`src/rtl/hap_cmp_pkg.sv`:
```
// Shared definitions for the compare pipeline: opcode width, the six
// relational opcode encodings and a legality helper used by both the
// compare core and any model that needs to classify opcodes.
package hap_cmp_pkg;

  localparam int OPC_W = 5;

  localparam logic [OPC_W-1:0] OP_LT  = 5'b01011;
  localparam logic [OPC_W-1:0] OP_GT  = 5'b01100;
  localparam logic [OPC_W-1:0] OP_EQ  = 5'b01101;
  localparam logic [OPC_W-1:0] OP_GTE = 5'b01110;
  localparam logic [OPC_W-1:0] OP_LTE = 5'b01111;
  localparam logic [OPC_W-1:0] OP_NE  = 5'b10000;

  // True when op is one of the six relational opcodes.
  function automatic logic is_cmp_op(input logic [OPC_W-1:0] op);
    logic ok;
    case (op)
      OP_LT, OP_GT, OP_EQ, OP_GTE, OP_LTE, OP_NE: ok = 1'b1;
      default:                                    ok = 1'b0;
    endcase
    return ok;
  endfunction

endpackage

```
`src/rtl/compare_core.sv`:
```
// Purely combinational relational compare of two WIDTH-bit operands.
// Produces the opcode-selected result bit, an illegal-opcode flag and the
// opcode-independent lt/eq/gt ordering. signed_mode selects
// two's-complement ordering.
module compare_core
  import hap_cmp_pkg::*;
#(
  parameter int WIDTH = 8
) (
  input  logic [OPC_W-1:0] opcode,
  input  logic [WIDTH-1:0] r1,
  input  logic [WIDTH-1:0] r2,
  input  logic             signed_mode,
  output logic             res,
  output logic             illegal,
  output logic             lt,
  output logic             eq,
  output logic             gt
);

  logic [WIDTH-1:0] a_biased;
  logic [WIDTH-1:0] b_biased;

  // Ordering flags: flipping the sign bit maps two's-complement order onto
  // unsigned order, so one unsigned comparator serves both modes.
  always_comb begin
    a_biased = {r1[WIDTH-1] ^ signed_mode, r1[WIDTH-2:0]};
    b_biased = {r2[WIDTH-1] ^ signed_mode, r2[WIDTH-2:0]};
    eq       = (r1 == r2);
    lt       = (a_biased < b_biased);
    gt       = !lt && !eq;
  end

  // Opcode decode of the result bit; unknown opcodes yield 0 and flag illegal.
  always_comb begin
    res     = 1'b0;
    illegal = !is_cmp_op(opcode);
    case (opcode)
      OP_LT:   res = lt;
      OP_GT:   res = gt;
      OP_EQ:   res = eq;
      OP_GTE:  res = gt || eq;
      OP_LTE:  res = lt || eq;
      OP_NE:   res = !eq;
      default: res = 1'b0;
    endcase
  end

endmodule

```
`src/rtl/compare_pipe.sv`:
```
// Two-stage valid/ready compare pipeline. S1 captures the request, S2
// captures the evaluated result; all result outputs come straight from S2
// flops and read zero whenever out_valid is low.
// Optional feature: define CMP_SIGNED_EN to honour in_signed (two's-complement
// ordering); otherwise in_signed is ignored and every compare is unsigned.
module compare_pipe
  import hap_cmp_pkg::*;
#(
  parameter int WIDTH    = 8,
  parameter int RD_WIDTH = 3
) (
  input  logic                clk,
  input  logic                rst_n,
  input  logic                in_valid,
  output logic                in_ready,
  input  logic [OPC_W-1:0]    opcode,
  input  logic [WIDTH-1:0]    r1,
  input  logic [WIDTH-1:0]    r2,
  input  logic                in_signed,
  output logic                out_valid,
  input  logic                out_ready,
  output logic [RD_WIDTH-1:0] rd,
  output logic                illegal,
  output logic [2:0]          flags
);

  // Stage 1 state
  logic             s1_valid_q, s1_valid_d;
  logic [OPC_W-1:0] s1_op_q,    s1_op_d;
  logic [WIDTH-1:0] s1_r1_q,    s1_r1_d;
  logic [WIDTH-1:0] s1_r2_q,    s1_r2_d;
  logic             s1_sgn;

  // Stage 2 state
  logic                s2_valid_q,   s2_valid_d;
  logic [RD_WIDTH-1:0] s2_rd_q,      s2_rd_d;
  logic                s2_illegal_q, s2_illegal_d;
  logic [2:0]          s2_flags_q,   s2_flags_d;

  // Handshake
  logic s2_load;
  logic s1_accept;

  // Core outputs
  logic core_res, core_illegal, core_lt, core_eq, core_gt;

  assign s2_load   = s1_valid_q && (!s2_valid_q || out_ready);
  assign in_ready  = !s1_valid_q || s2_load;
  assign s1_accept = in_valid && in_ready;

`ifdef CMP_SIGNED_EN
  logic s1_sgn_q, s1_sgn_d;

  // Signed-mode request bit travels with its operands through S1.
  always_comb begin
    s1_sgn_d = s1_sgn_q;
    if (s1_accept) s1_sgn_d = in_signed;
  end

  // Signed-mode register.
  always_ff @(posedge clk or negedge rst_n) begin
    if (!rst_n) s1_sgn_q <= 1'b0;
    else        s1_sgn_q <= s1_sgn_d;
  end

  assign s1_sgn = s1_sgn_q;
`else
  // in_signed stays on the port list for interface stability only.
  logic unused_in_signed;
  assign unused_in_signed = in_signed;
  assign s1_sgn           = 1'b0;
`endif

  compare_core #(
    .WIDTH(WIDTH)
  ) u_core (
    .opcode     (s1_op_q),
    .r1         (s1_r1_q),
    .r2         (s1_r2_q),
    .signed_mode(s1_sgn),
    .res        (core_res),
    .illegal    (core_illegal),
    .lt         (core_lt),
    .eq         (core_eq),
    .gt         (core_gt)
  );

  // S1 next state: load on accept, empty when its content moves to S2.
  always_comb begin
    s1_valid_d = s1_valid_q;
    s1_op_d    = s1_op_q;
    s1_r1_d    = s1_r1_q;
    s1_r2_d    = s1_r2_q;
    if (s1_accept) begin
      s1_valid_d = 1'b1;
      s1_op_d    = opcode;
      s1_r1_d    = r1;
      s1_r2_d    = r2;
    end else if (s2_load) begin
      s1_valid_d = 1'b0;
    end
  end

  // S1 registers.
  always_ff @(posedge clk or negedge rst_n) begin
    if (!rst_n) begin
      s1_valid_q <= 1'b0;
      s1_op_q    <= '0;
      s1_r1_q    <= '0;
      s1_r2_q    <= '0;
    end else begin
      s1_valid_q <= s1_valid_d;
      s1_op_q    <= s1_op_d;
      s1_r1_q    <= s1_r1_d;
      s1_r2_q    <= s1_r2_d;
    end
  end

  // S2 next state: capture the evaluated result, or clear the payload once
  // consumed so the outputs read zero while no result is present.
  always_comb begin
    s2_valid_d   = s2_valid_q;
    s2_rd_d      = s2_rd_q;
    s2_illegal_d = s2_illegal_q;
    s2_flags_d   = s2_flags_q;
    if (s2_load) begin
      s2_valid_d   = 1'b1;
      s2_rd_d      = '0;
      s2_rd_d[0]   = core_res;
      s2_illegal_d = core_illegal;
      s2_flags_d   = {core_gt, core_eq, core_lt};
    end else if (out_ready) begin
      s2_valid_d   = 1'b0;
      s2_rd_d      = '0;
      s2_illegal_d = 1'b0;
      s2_flags_d   = 3'b000;
    end
  end

  // S2 registers.
  always_ff @(posedge clk or negedge rst_n) begin
    if (!rst_n) begin
      s2_valid_q   <= 1'b0;
      s2_rd_q      <= '0;
      s2_illegal_q <= 1'b0;
      s2_flags_q   <= 3'b000;
    end else begin
      s2_valid_q   <= s2_valid_d;
      s2_rd_q      <= s2_rd_d;
      s2_illegal_q <= s2_illegal_d;
      s2_flags_q   <= s2_flags_d;
    end
  end

  assign out_valid = s2_valid_q;
  assign rd        = s2_rd_q;
  assign illegal   = s2_illegal_q;
  assign flags     = s2_flags_q;

endmodule

```
`config.mk`:
```
export PLATFORM = ihp-sg13g2
export DESIGN_NAME = compare_pipe
export DESIGN_NICKNAME = d
export VERILOG_FILES = /design/src/rtl/hap_cmp_pkg.sv /design/src/rtl/compare_core.sv /design/src/rtl/compare_pipe.sv
export SDC_FILE = /design/constraint.sdc
export NUM_CORES = 1
export LEC_CHECK = 0
export BUFFER_PORTS_ARGS = -buffer_cell sg13g2_buf_2
export CAP_MARGIN = 15
export CORE_MARGIN = 22
export CORE_UTILIZATION = 57
export DETAILED_ROUTE_END_ITERATION = 6
export PLACE_DENSITY = 0.85
export SLEW_MARGIN = 20
export SYNTH_ARGS = -nofsm -noshare
export SYNTH_HDL_FRONTEND = slang
export SYNTH_HIERARCHICAL = 1
export SYNTH_SLANG_ARGS = --single-unit
```
`constraint.sdc`:
```
create_clock -name clk -period 3.8 [get_ports clk]
set_clock_uncertainty 0.2 [all_clocks]
set_input_delay 0.38 -clock clk [delete_from_list [all_inputs] [get_ports clk]]
set_output_delay 0.38 -clock clk [all_outputs]
set_load 0.02 [all_outputs]
```
After elaboration in Yosys (flattened, before gate mapping):

Index checks and enable logic that the tools add are counted.

* word-level logic and storage cells: 41
* input bits: 26
* output and inout bits: 9
* register bits: 30

* magnitude comparators: 1
* reductions and logical operators: 15
* muxes and demuxes: 10
* equality and inequality tests: 7

Operators by type and width (number)
* $eq A5 B4 Y1 const B: 5
* $mux W3: 3
* $eq A8 B8 Y1: 1
* $lt A8 B8 Y1: 1
* $mux W1: 6
* $pmux W1 S6: 1
* $reduce_or A6 Y1: 1
* $eq A5 B5 Y1 const B: 1
* $logic_not A1 Y1: 5
* $logic_or A1 B1 Y1: 4
* $reduce_bool A2 Y1: 2
* $logic_and A1 B1 Y1: 3

Logic depth before layout (Yosys ltp):

Gate-level depths: netlist (run 1).

* depth in word-level cells: 6
* mapped depth: 8
* depth with buffers taken out: 8

Cells and area by module:

The synthesis (run 1) kept the hierarchy.

By module, submodules not included
* compare_pipe: cells an instance 76, instances 1, seq. area each 1371.7 µm², area an instance 2010.4 µm²
* compare_core: cells an instance 46, instances 1, seq. area each 0.0 µm², area an instance 491.7 µm²

Least setup slack after synthesis (run 1):

No wires, ideal clock.

* path type: reg2reg
* from: register s1_r2_q[7]
* to: register s2_rd_q[0] (netlist: rd[0])
* library setup time: 128 ps
* buffers on the path: 0
* data arrival time: 1080 ps
* stages on the path, launching flop included: 9
* setup slack: 2392 ps
* path through: dfrbpq_1 > nand2b_1 > nand4_1 > nor3_2 > a221oi_1 > or4_1 > nand4_1 > nand3_1 > o21ai_1

* longest elaborated chain between the ends: 6
* elaborated cells between the ends (all ways): 9
* classes of those cells: order compare: 1; eq/ne: 1; mux: 2; reduce/logical: 5

Ends and longest elaborated chain
* from (decl): RTL line compare_pipe.sv:31 `logic [WIDTH-1:0] s1_r2_q, s1_r2_d;`
* from (signal assigned): RTL line compare_pipe.sv:115 `s1_r2_q <= s1_r2_d;`
* $lt A8 B8 Y1 *: RTL line compare_core.sv:30 `lt = (a_biased < b_biased);`
* net core_lt: RTL line compare_pipe.sv:45 `logic core_res, core_illegal, core_lt, core_eq, core_gt;`
* $logic_not A1 Y1: RTL line compare_core.sv:31 `gt = !lt && !eq;`
* $logic_and A1 B1 Y1: RTL line compare_core.sv:31
* $logic_or A1 B1 Y1: RTL line compare_core.sv:42 `OP_GTE: res = gt || eq;`
* $pmux W1 S6 *: RTL line compare_core.sv:38 `case (opcode)`
* net core_res: RTL line compare_pipe.sv:45
* $mux W3 *: RTL line compare_pipe.sv:126 `if (s2_load) begin`
* to (signal assigned): RTL line compare_pipe.sv:149 `s2_rd_q <= s2_rd_d;`
* to (decl): RTL line compare_pipe.sv:36 `logic [RD_WIDTH-1:0] s2_rd_q, s2_rd_d;`

Mark *: on every way through the listed nets, which the timed path passes. The rest lies on a longest branch.
A chain may end at the register's enable or synchronous reset.

Worst setup path in the final report (run 1):

Ends and elaborated chain as after synthesis.

==> metrics.yaml, run 1 <==
wl_per_cell_um: 27.5
dieArea_mm2: 0.0122
grt_pass1_vias: 1015
netlist_instances: 122
rsz0062_at_grt: "no"
wl_um: 4460
relSlewSlack_pct: 87.0
die_w_um: 110
drtIter0Drc: 54
cts_setup_buffers: 0
io_pins: 35
cp.arrival_ns: 1.58
synthSimpleGateAreaFrac_pct: 17.3
fin_area_mm2: 0.00283
dp_hpwl_um: 3690
status: "completed"
crit_slowest_cell: "dfrbpq_1"
portBuffers: 31
worstSetupPathType: "register to register"
worst_pin_slew_ns: 0.327
clkTransAtPathRegs_ns: 0.08
layout.nets: 190
grt_max_degree: 9
cts_resized: 0
vias_per_cell: 6.10
fillers: 216
ys_types: 28
synth_compound_area_share_pct: 5.29
cts_tree: "built"
cts_made_buffers: 5
power.total_w: 0.000663
power.leakage_nw: 101
syn_area_mm2: 0.00250
antenna_found_initial: 0
start_util_pct: 59.2
clk_latency_ns: 0.21
slowest_delay_ns: 0.24
track_usage_pct: 5.31
hold_viol_final: 0
antenna_cells: 0
synth_seq_cells: 28
synth_comb_area_leader: "simple AND/OR/NAND/NOR gates"
synthMuxAreaShare_pct: 16.0
vias: 988
seqCellArea_mm2: 0.00137
setup_viol: 0
row_count: 17
htree_levels: 2
synthXorXnorAreaFrac_pct: 2.32
cp.required_ns: 3.69
avgSynthCellArea_um2: 20.5
path_common_cell: "nand4_1"
multi_input_area_mm2: 0.00102
peakVddDrop_v: 0.00242
cp_max_fo: 5
dr.pass1.iters: 4
cp_cell_sequence: "nand2b_1 > nand4_1 > nor3_2 > a221oi_1 > or4_1 > nand4_1 > nand3_1 > o21ai_1"
hold_buffers: 0
tap_cells: 0
grt_pass1_wl_um: 6980
min_period_over_period_pct: 44.6
cp-start-kind: "register"
synth_warnings: 4
finalWeightedCongestion: 0.516
drive_above_1_share_pct: 24.7
route.detailed.drc: 0
critPathCaptureType: "register"
die_h_um: 110
min_period_ns: 1.70
root_buffer: "buf_2"
p_per_area_mw_per_mm2: 235
placed_cell_area_mm2: 0.00278
fmaxAchievable_mhz: 590
max_cap_violations: 0
hold_path.class: "register to register"
grt_remaining_overflow: 0
clock_path_buffers: 2
final.setup.tns_ns: 0
drv_fanout: 0
cts.sinks: 28
worst-path-buf-inv: 0
seq_area_frac_synth_pct: 54.8
drv_slew: 0
critPathTopFamily: "simple AND/OR/NAND/NOR gates"
syn_to_final_growth_pct: 12.9
antenna_left: 0
core_region_area_mm2: 0.00423
[worst paths after layout]
path	cells after the start	slack, ns	to	from
worst max-delay path	8	2.10	rd[0]	s1_r2_q[7]
worst min-delay path	2	0.11	illegal	illegal
worst max register to register	8	2.10	rd[0]	s1_r2_q[7]
worst min register to register	2	0.11	illegal	illegal
max in group asynchronous	3	2.72	flags[0]	rst_n
min in group asynchronous	1	0.18	s1_r2_q[0]	rst_n
[layer usage]
metal / wire length, um / share of wire [%] / global-route usage (%)
Metal5: 0 / 0 / 0
Metal4: 129 / 2.9 / 0.635
Metal3: 1680 / 38 / 7.20
Metal2: 2640 / 59 / 14.5
[power breakdown]
group	internal, W	switching [W]
registers	0.000442	0.0000233
logic	0.0000606	0.0000551
clock network	0.0000265	0.0000560
[layout make-up]
type | instances | share of cell area [%]
Clock buffer | 5 | 1.61
Multi-Input combinational cell | 82 | 36.2
Timing Repair Buffer | 37 | 11.5
Inverter | 7 | 1.35
Sequential cell | 28 | 48.6
Tie cell | 3 | 0.771
[cell usage in the layout (no fill, tap or decap), drive strengths merged]
cell	n
nor3	2
nor2b	5
dfrbpq	28
a21oi	3
o21ai	6
a21o	2
a221oi	1
nor2	3
and2	1
nand2	3
nand3b	4
a22oi	1
buf	42
tielo	3
xnor2	3
inv	7
nand3	6
nand4	5
or2	1
mux2	22
nand2b	11
or4	1
nor4	1
xor2	1
[kinds of logic after synthesis]
| group | after synthesis |
|---|---|
| AOI/OAI and AO/OA | 13 |
| buffers and inverters | 11 |
| other | 1 |
| xor gates and xnor gates | 4 |
| muxes | 22 |
| and+or+nand+nor | 43 |
| DFF | 28 |
[synth_stat cells]
cell type	instances	area, um^2
dfrbpq_1	28	1370
mux2_1	21	381
nand2b_1	11	99.8
inv_1	7	38.1
nand3_1	6	54.4
o21ai_1	6	54.4
nand4_1	5	54.4
nor2b_1	5	45.4
nand3b_1	4	50.8
a21oi_1	3	27.2
nor2_1	3	21.8
xnor2_1	3	43.5
a21o_1	2	25.4
buf_1	2	14.5
buf_8	2	47.2
nand2_1	2	14.5
a221oi_1	1	14.5
a22oi_1	1	10.8
and2_1	1	9.07
mux2_2	1	20.0
nand2_2	1	10.9
nor3_1	1	9.07
nor3_2	1	16.3
nor4_2	1	21.8
or2_1	1	9.07
or4_1	1	14.5
tielo	1	7.26
xor2_1	1	14.5
[state kept, by name, summed over array words and instances (netlist names)]
| signal | cells |
|---|---|
| s1_r2_q | 8 |
| s1_r1_q | 8 |
| flags | 3 |
| s1_op_q | 5 |
| illegal | 1 |
| rd | 1 |
| s1_valid_q | 1 |
| out_valid | 1 |
[worst reg2reg max path, delay by kind of cell, from the launching register on]
kind,cells,stage delay (ns)
AOI/OAI and AO/OA,2,0.24
and+or+nand+nor,6,0.90
DFF,1,0.24
[through the flow]
step	setup slack [ns]	hold slack (ns)	utilization, %	cells
floorplan	2.39	0.105	-	124
global placement	2.27	0.0902	65.8	157
detailed placement	2.15	0.0954	65.8	157
CTS	2.12	0.118	66.9	162
global route	2.01	0.121	66.9	162
finish	2.10	0.113	66.9	162
Power figures use the tool's default switching activity.
==> run 2: changes to the inputs <==
--- a/config.mk
+++ b/config.mk
@@ -8,9 +8,9 @@
 export BUFFER_PORTS_ARGS = -buffer_cell sg13g2_buf_2
 export CAP_MARGIN = 15
 export CORE_MARGIN = 22
-export CORE_UTILIZATION = 57
+export CORE_UTILIZATION = 48
 export DETAILED_ROUTE_END_ITERATION = 6
-export PLACE_DENSITY = 0.85
+export PLACE_DENSITY = 0.76
 export SLEW_MARGIN = 20
 export SYNTH_ARGS = -nofsm -noshare
 export SYNTH_HDL_FRONTEND = slang
==> constraint.sdc (replaced) <==
create_clock -name clk -period 1.4 [get_ports clk]
set_clock_uncertainty 0.2 [all_clocks]
set_input_delay 0.14 -clock clk [delete_from_list [all_inputs] [get_ports clk]]
set_output_delay 0.14 -clock clk [all_outputs]
set_load 0.02 [all_outputs]
==> run 2 against run 1 <==
  * Combinational power rose to 3.4 times the previous value
  * Non-clock buffer count up 40
  * Die area up 11%
  * Flip-flop and latch count unchanged
  * Register-to-register slack worse by 2.1 ns
==> metrics.yaml, run 2 (synthesized netlist as in run 1, its figures left out) <==
cp-start-kind: "register"
htree_levels: 2
cts.sinks: 28
min_period_over_period_pct: 98.8
hold_slack_ns: 0.0233
grt_pass1_vias: 1142
final.setup.tns_ns: 0
dieArea_mm2: 0.0135
worstRegToRegCells: 9
wl_um: 4550
clkTransAtPathRegs_ns: 0.05
core_region_area_mm2: 0.00490
finalWeightedCongestion: 0.503
drive_above_1_share_pct: 27.2
cp.required_ns: 1.27
grt_remaining_overflow: 0
portBuffers: 31
wl_per_cell_um: 22.5
min_period_ns: 1.38
peakVddDrop_v: 0.00549
grt_pass1_wl_um: 7170
min_path_cells: 3
dp_hpwl_um: 3490
cp_max_fo: 4
antenna_left: 0
drv_fanout: 0
clk_latency_ns: 0.19
timing.final.ws_setup_ns: 0.0166
power.leakage_nw: 122
start_util_pct: 51.1
hold_path.class: "primary input to register"
rsz0062_at_grt: "yes"
worst_pin_slew_ns: 0.229
die_w_um: 116
setup_viol: 0
vias: 1119
row_count: 18
dr.pass1.iters: 4
r2r_slack_ns: 0.02
final_cell_mix: "buf_2, dlygate4sd3_1, mux2_1"
grt_max_degree: 9
relSlewSlack_pct: 90.9
drtIter0Drc: 34
root_buffer: "buf_4"
route.detailed.drc: 0
status: "completed"
layout.nets: 230
final_common_cell: "buf_2"
tap_cells: 0
syn_to_final_growth_pct: 35.2
p_per_area_mw_per_mm2: 578
worstSetupPathType: "register to register"
largestRegisters: "s1_r1_q (8), s1_r2_q (8), s1_op_q (5)"
max_cap_violations: 0
critPathCaptureType: "register"
track_usage_pct: 4.78
cp.arrival_ns: 1.25
cts_tree: "built"
pre_cts_ws_ns: -0.0176
hold_viol_final: 0
io_pins: 35
antenna_found_initial: 0
vias_per_cell: 5.54
drv_slew: 0
die_h_um: 116
clock_path_buffers: 2
antenna_cells: 0
fmaxAchievable_mhz: 723
cts_made_buffers: 5
[run 2: cell types whose count changed in the layout (fill, tap and decap cells not counted), moves of 5 or more]
| cell | before | now |
|---|---|---|
| dfrbpq_1 | 28 | 20 |
| buf_1 | 6 | 18 |
| buf_4 | 0 | 5 |
| dfrbpq_2 | 0 | 8 |
| dlygate4sd3_1 | 0 | 23 |
[run 2: final cells by class]
type,instances,area [um^2]
multi-input cells,82,1030
clock buffers,5,72.6
fillers,224,1520
flip-flops and latches,28,1390
tie cells,3,21.8
repair buffers,77,833
inverters,7,38.1
[run 2: per-layer routing]
metal / track usage (%) / vias to the layer above / wire length, um
Metal5: 0 / - / 0
Metal3: 7.34 / 13 / 1870
Metal4: 0 / 0 / 21
Metal1: - / 609 / -
Metal2: 12.4 / 497 / 2660
[run 2: through the flow]
stage | instance area [um^2] | std cells | utilization, % | total power, W
floorplan | 2520 | 124 | - | 0.00149
global placement | 2840 | 165 | 58.0 | 0.00159
detailed placement | 2840 | 165 | 58.0 | 0.00161
CTS | 3310 | 195 | 67.6 | 0.00194
global route | 3380 | 202 | 69.0 | 0.00204
finish | 3380 | 202 | 69.0 | 0.00196
[run 2: critical path, stage by stage (launching register included)]
cell,delay (ns)
dfrbpq_2,0.20
nand2b_1,0.08
nand4_1,0.11
buf_2,0.11
nor3_2,0.07
a221oi_1,0.12
or4_1,0.18
nand4_1,0.05
nand3_1,0.08
o21ai_1,0.05
[run 2: final timing paths]
path | start | end
worst max-delay path | s1_r2_q[7] | rd[0]
worst min-delay path | out_ready | illegal
worst max register to register | s1_r2_q[7] | rd[0]
worst min register to register | rd[0] | rd[0]
max in group asynchronous | rst_n | s1_r1_q[5]
min in group asynchronous | rst_n | s1_r1_q[3]
[run 2: report_power, final]
part / switching, W / internal, W
registers: 0.0000569 / 0.00122
logic: 0.000166 / 0.000230
clock network: 0.000155 / 0.000132
[run 2: repair_timing]
action                                  CTS  global route
gates resized for setup                   5             8
endpoints found under the hold margin    25             0
endpoints found under the setup margin    1             4
cloned                                    0             0
setup buffers                             2             9
hold buffers                             23             0
pin swaps                                 5             3
==> run 3: changes to the inputs <==
--- a/config.mk
+++ b/config.mk
@@ -8,9 +8,9 @@
 export BUFFER_PORTS_ARGS = -buffer_cell sg13g2_buf_2
 export CAP_MARGIN = 15
 export CORE_MARGIN = 22
-export CORE_UTILIZATION = 48
+export CORE_UTILIZATION = 47
 export DETAILED_ROUTE_END_ITERATION = 6
-export PLACE_DENSITY = 0.76
+export PLACE_DENSITY = 0.75
 export SLEW_MARGIN = 20
 export SYNTH_ARGS = -nofsm -noshare
 export SYNTH_HDL_FRONTEND = slang
==> run 3 against run 2 <==
  * The run now ends with setup timing unresolved
  * Flip-flop and latch count did not move
  * First-iteration DRC count is 5.9% lower
  * Worst setup slack worse by 0.017 ns
  * Count of clock-buffer cells in the layout is the same
  * Sequential power barely moved
  * Sequential share of layout area grew 0.29 points
  * Worst hold slack improved by 0.0049 ns
  * Combinational power fell by 5.1%
  * Non-clock buffer count decreased by 3
==> metrics.yaml, run 3 (synthesized netlist as in run 1, its figures left out) <==
status: "finished, violations left"
seqPwrFrac_pct: 65.7
use_metal3_pct: 7.47
io_pins: 35
use_metal4_pct: 0
drv_slew: 0
track_usage_pct: 4.71
cts_made_buffers: 5
worstSetupPathType: "register to register"
cts_tree: "built"
grt_pass1_vias: 1120
finalWeightedCongestion: 0.521
start_util_pct: 48.1
dr_wl_metal3_um: 1860
clock_path_buffers: 2
rsz0062_at_grt: "yes"
violations: "setup timing"
antenna_left: 0
cp.required_ns: 1.29
dieArea_mm2: 0.0137
dp_hpwl_um: 3380
worst-path-buf-inv: 1
cts.sinks: 28
grtUsagemetal2_pct: 11.9
die_h_um: 117
power.internal_w: 0.00157
final_common_cell: "buf_2"
drv_fanout: 0
hold_path.class: "primary input to register"
critPathTopFamily: "simple AND/OR/NAND/NOR gates"
relSlewSlack_pct: 91.4
grt_pass1_wl_um: 7060
htree_levels: 2
min_period_ns: 1.40
dr.pass1.iters: 4
syn_to_final_growth_pct: 34.2
grt_max_degree: 9
worst_pin_slew_ns: 0.215
pre_cts_ws_ns: -0.00922
clkTransAtPathRegs_ns: 0.05
layout.nets: 227
root_buffer: "buf_4"
dr_wl_metal4_um: 23
grt-busiest-layer: "Metal2"
p_sw_w: 0.000369
core_region_area_mm2: 0.00521
clkPwrFrac_pct: 14.8
fillers: 265
cp.arrival_ns: 1.29
vias: 1032
wl_per_cell_um: 22.1
antenna_cells: 0
combPwrFrac_pct: 19.4
vias_per_cell: 5.19
power.leakage_nw: 139
power.total_w: 0.00194
portBuffers: 31
slowest_delay_ns: 0.20
cp-start-kind: "register"
cp_max_fo: 4
p_per_area_mw_per_mm2: 577
tap_cells: 0
grt_remaining_overflow: 0
peakVddDrop_v: 0.00632
row_count: 19
crit_slowest_cell: "dfrbpq_2"
switching_share_pct: 19.1
clk_latency_ns: 0.20
wl_um: 4400
antenna_found_initial: 0
drtIter0Drc: 32
die_w_um: 117
cp_cell_sequence: "nor2b_2 > nand3b_1 > buf_1 > nor4_2 > or4_1 > nand4_1 > nand3_1 > o21ai_1"
timing.final.ws_setup_ns: -0.000281
min_period_over_period_pct: 100
final_cell_mix: "buf_2, dlygate4sd3_1, mux2_1"
hold_viol_final: 0
setup_viol: 1
drive_above_1_share_pct: 27.1
max_cap_violations: 0
critPathCaptureType: "register"
metal2_length_um: 2510
route.detailed.drc: 0
largestRegisters: "s1_r1_q (8), s1_r2_q (8), s1_op_q (5)"
fmaxAchievable_mhz: 714
==> run 3: changes by cell type in the layout (fill, tap and decap cells not counted), sizes merged <==
cell  previous run  this run
buf             59        56
==> run 3: final timing paths <==
kind / startpoint / end / slack [ns] / cells past startpoint
max reg2reg: s1_r1_q[3] / rd[0] / -0.0003 / 8
max: s1_r1_q[3] / rd[0] / -0.0003 / 8
min reg2reg: rd[0] / rd[0] / 0.10 / 2
max in group asynchronous: rst_n / out_valid / 0.38 / 3
min in group asynchronous: rst_n / s1_valid_q / 0.34 / 2
min: out_ready / rd[0] / 0.03 / 3
==> run 3: final cells by class <==
cell class | instances | area [um^2] | area share (%)
flip-flops and latches | 28 | 1390 | 41.3
multi-input cells | 82 | 1030 | 30.7
clock buffers | 5 | 72.6 | 2.16
inverters | 7 | 38.1 | 1.13
repair buffers | 74 | 809 | 24.1
tie cells | 3 | 21.8 | 0.648
==> run 3: what timing repair did <==
action | CTS | global route
gates resized for setup | 1 | 11
hold buffers | 23 | 0
endpoints found under the setup margin | 1 | 4
setup buffers | 2 | 4
hold endpoints to repair | 24 | 0
pin swaps | 3 | 6
==> run 3: routing by layer <==
layer	part of all wire, %	vias up
Metal1	-	606
Metal2	57	418
Metal3	42	8
Metal4	0.52	0
Metal5	0	-
==> run 3: tightest hold or removal path, delay by kind of cell <==
kind                   cells  cell delay [ns]
buffers and inverters      1             0.06
AO/OA/AOI/OAI              2             0.19
==> run 3: power by group through the flow <==
stage / combinational, W / clock [W] / sequential (W)
after floorplan: 0.000210 / 0 / 0.00128
final: 0.000376 / 0.000287 / 0.00127
after detailed placement: 0.000325 / 0 / 0.00128
after CTS: 0.000373 / 0.000300 / 0.00127
after global routing: 0.000416 / 0.000323 / 0.00128
after global placement: 0.000318 / 0 / 0.00127
==> run 3: through the flow <==
stage / cell area (um^2) / util, % / setup TNS, ns / hold WS [ns] / instances
finish: 3360 / 64.5 / -0.000281 / 0.0282 / 199
global placement: 2860 / 54.9 / 0 / 0.0860 / 167
global route: 3360 / 64.5 / -0.123 / 0.0442 / 199
CTS: 3320 / 63.8 / 0 / 0.0234 / 197
floorplan: 2520 / - / 0 / 0.0368 / 124
detailed placement: 2860 / 54.9 / -0.00922 / 0.0930 / 167
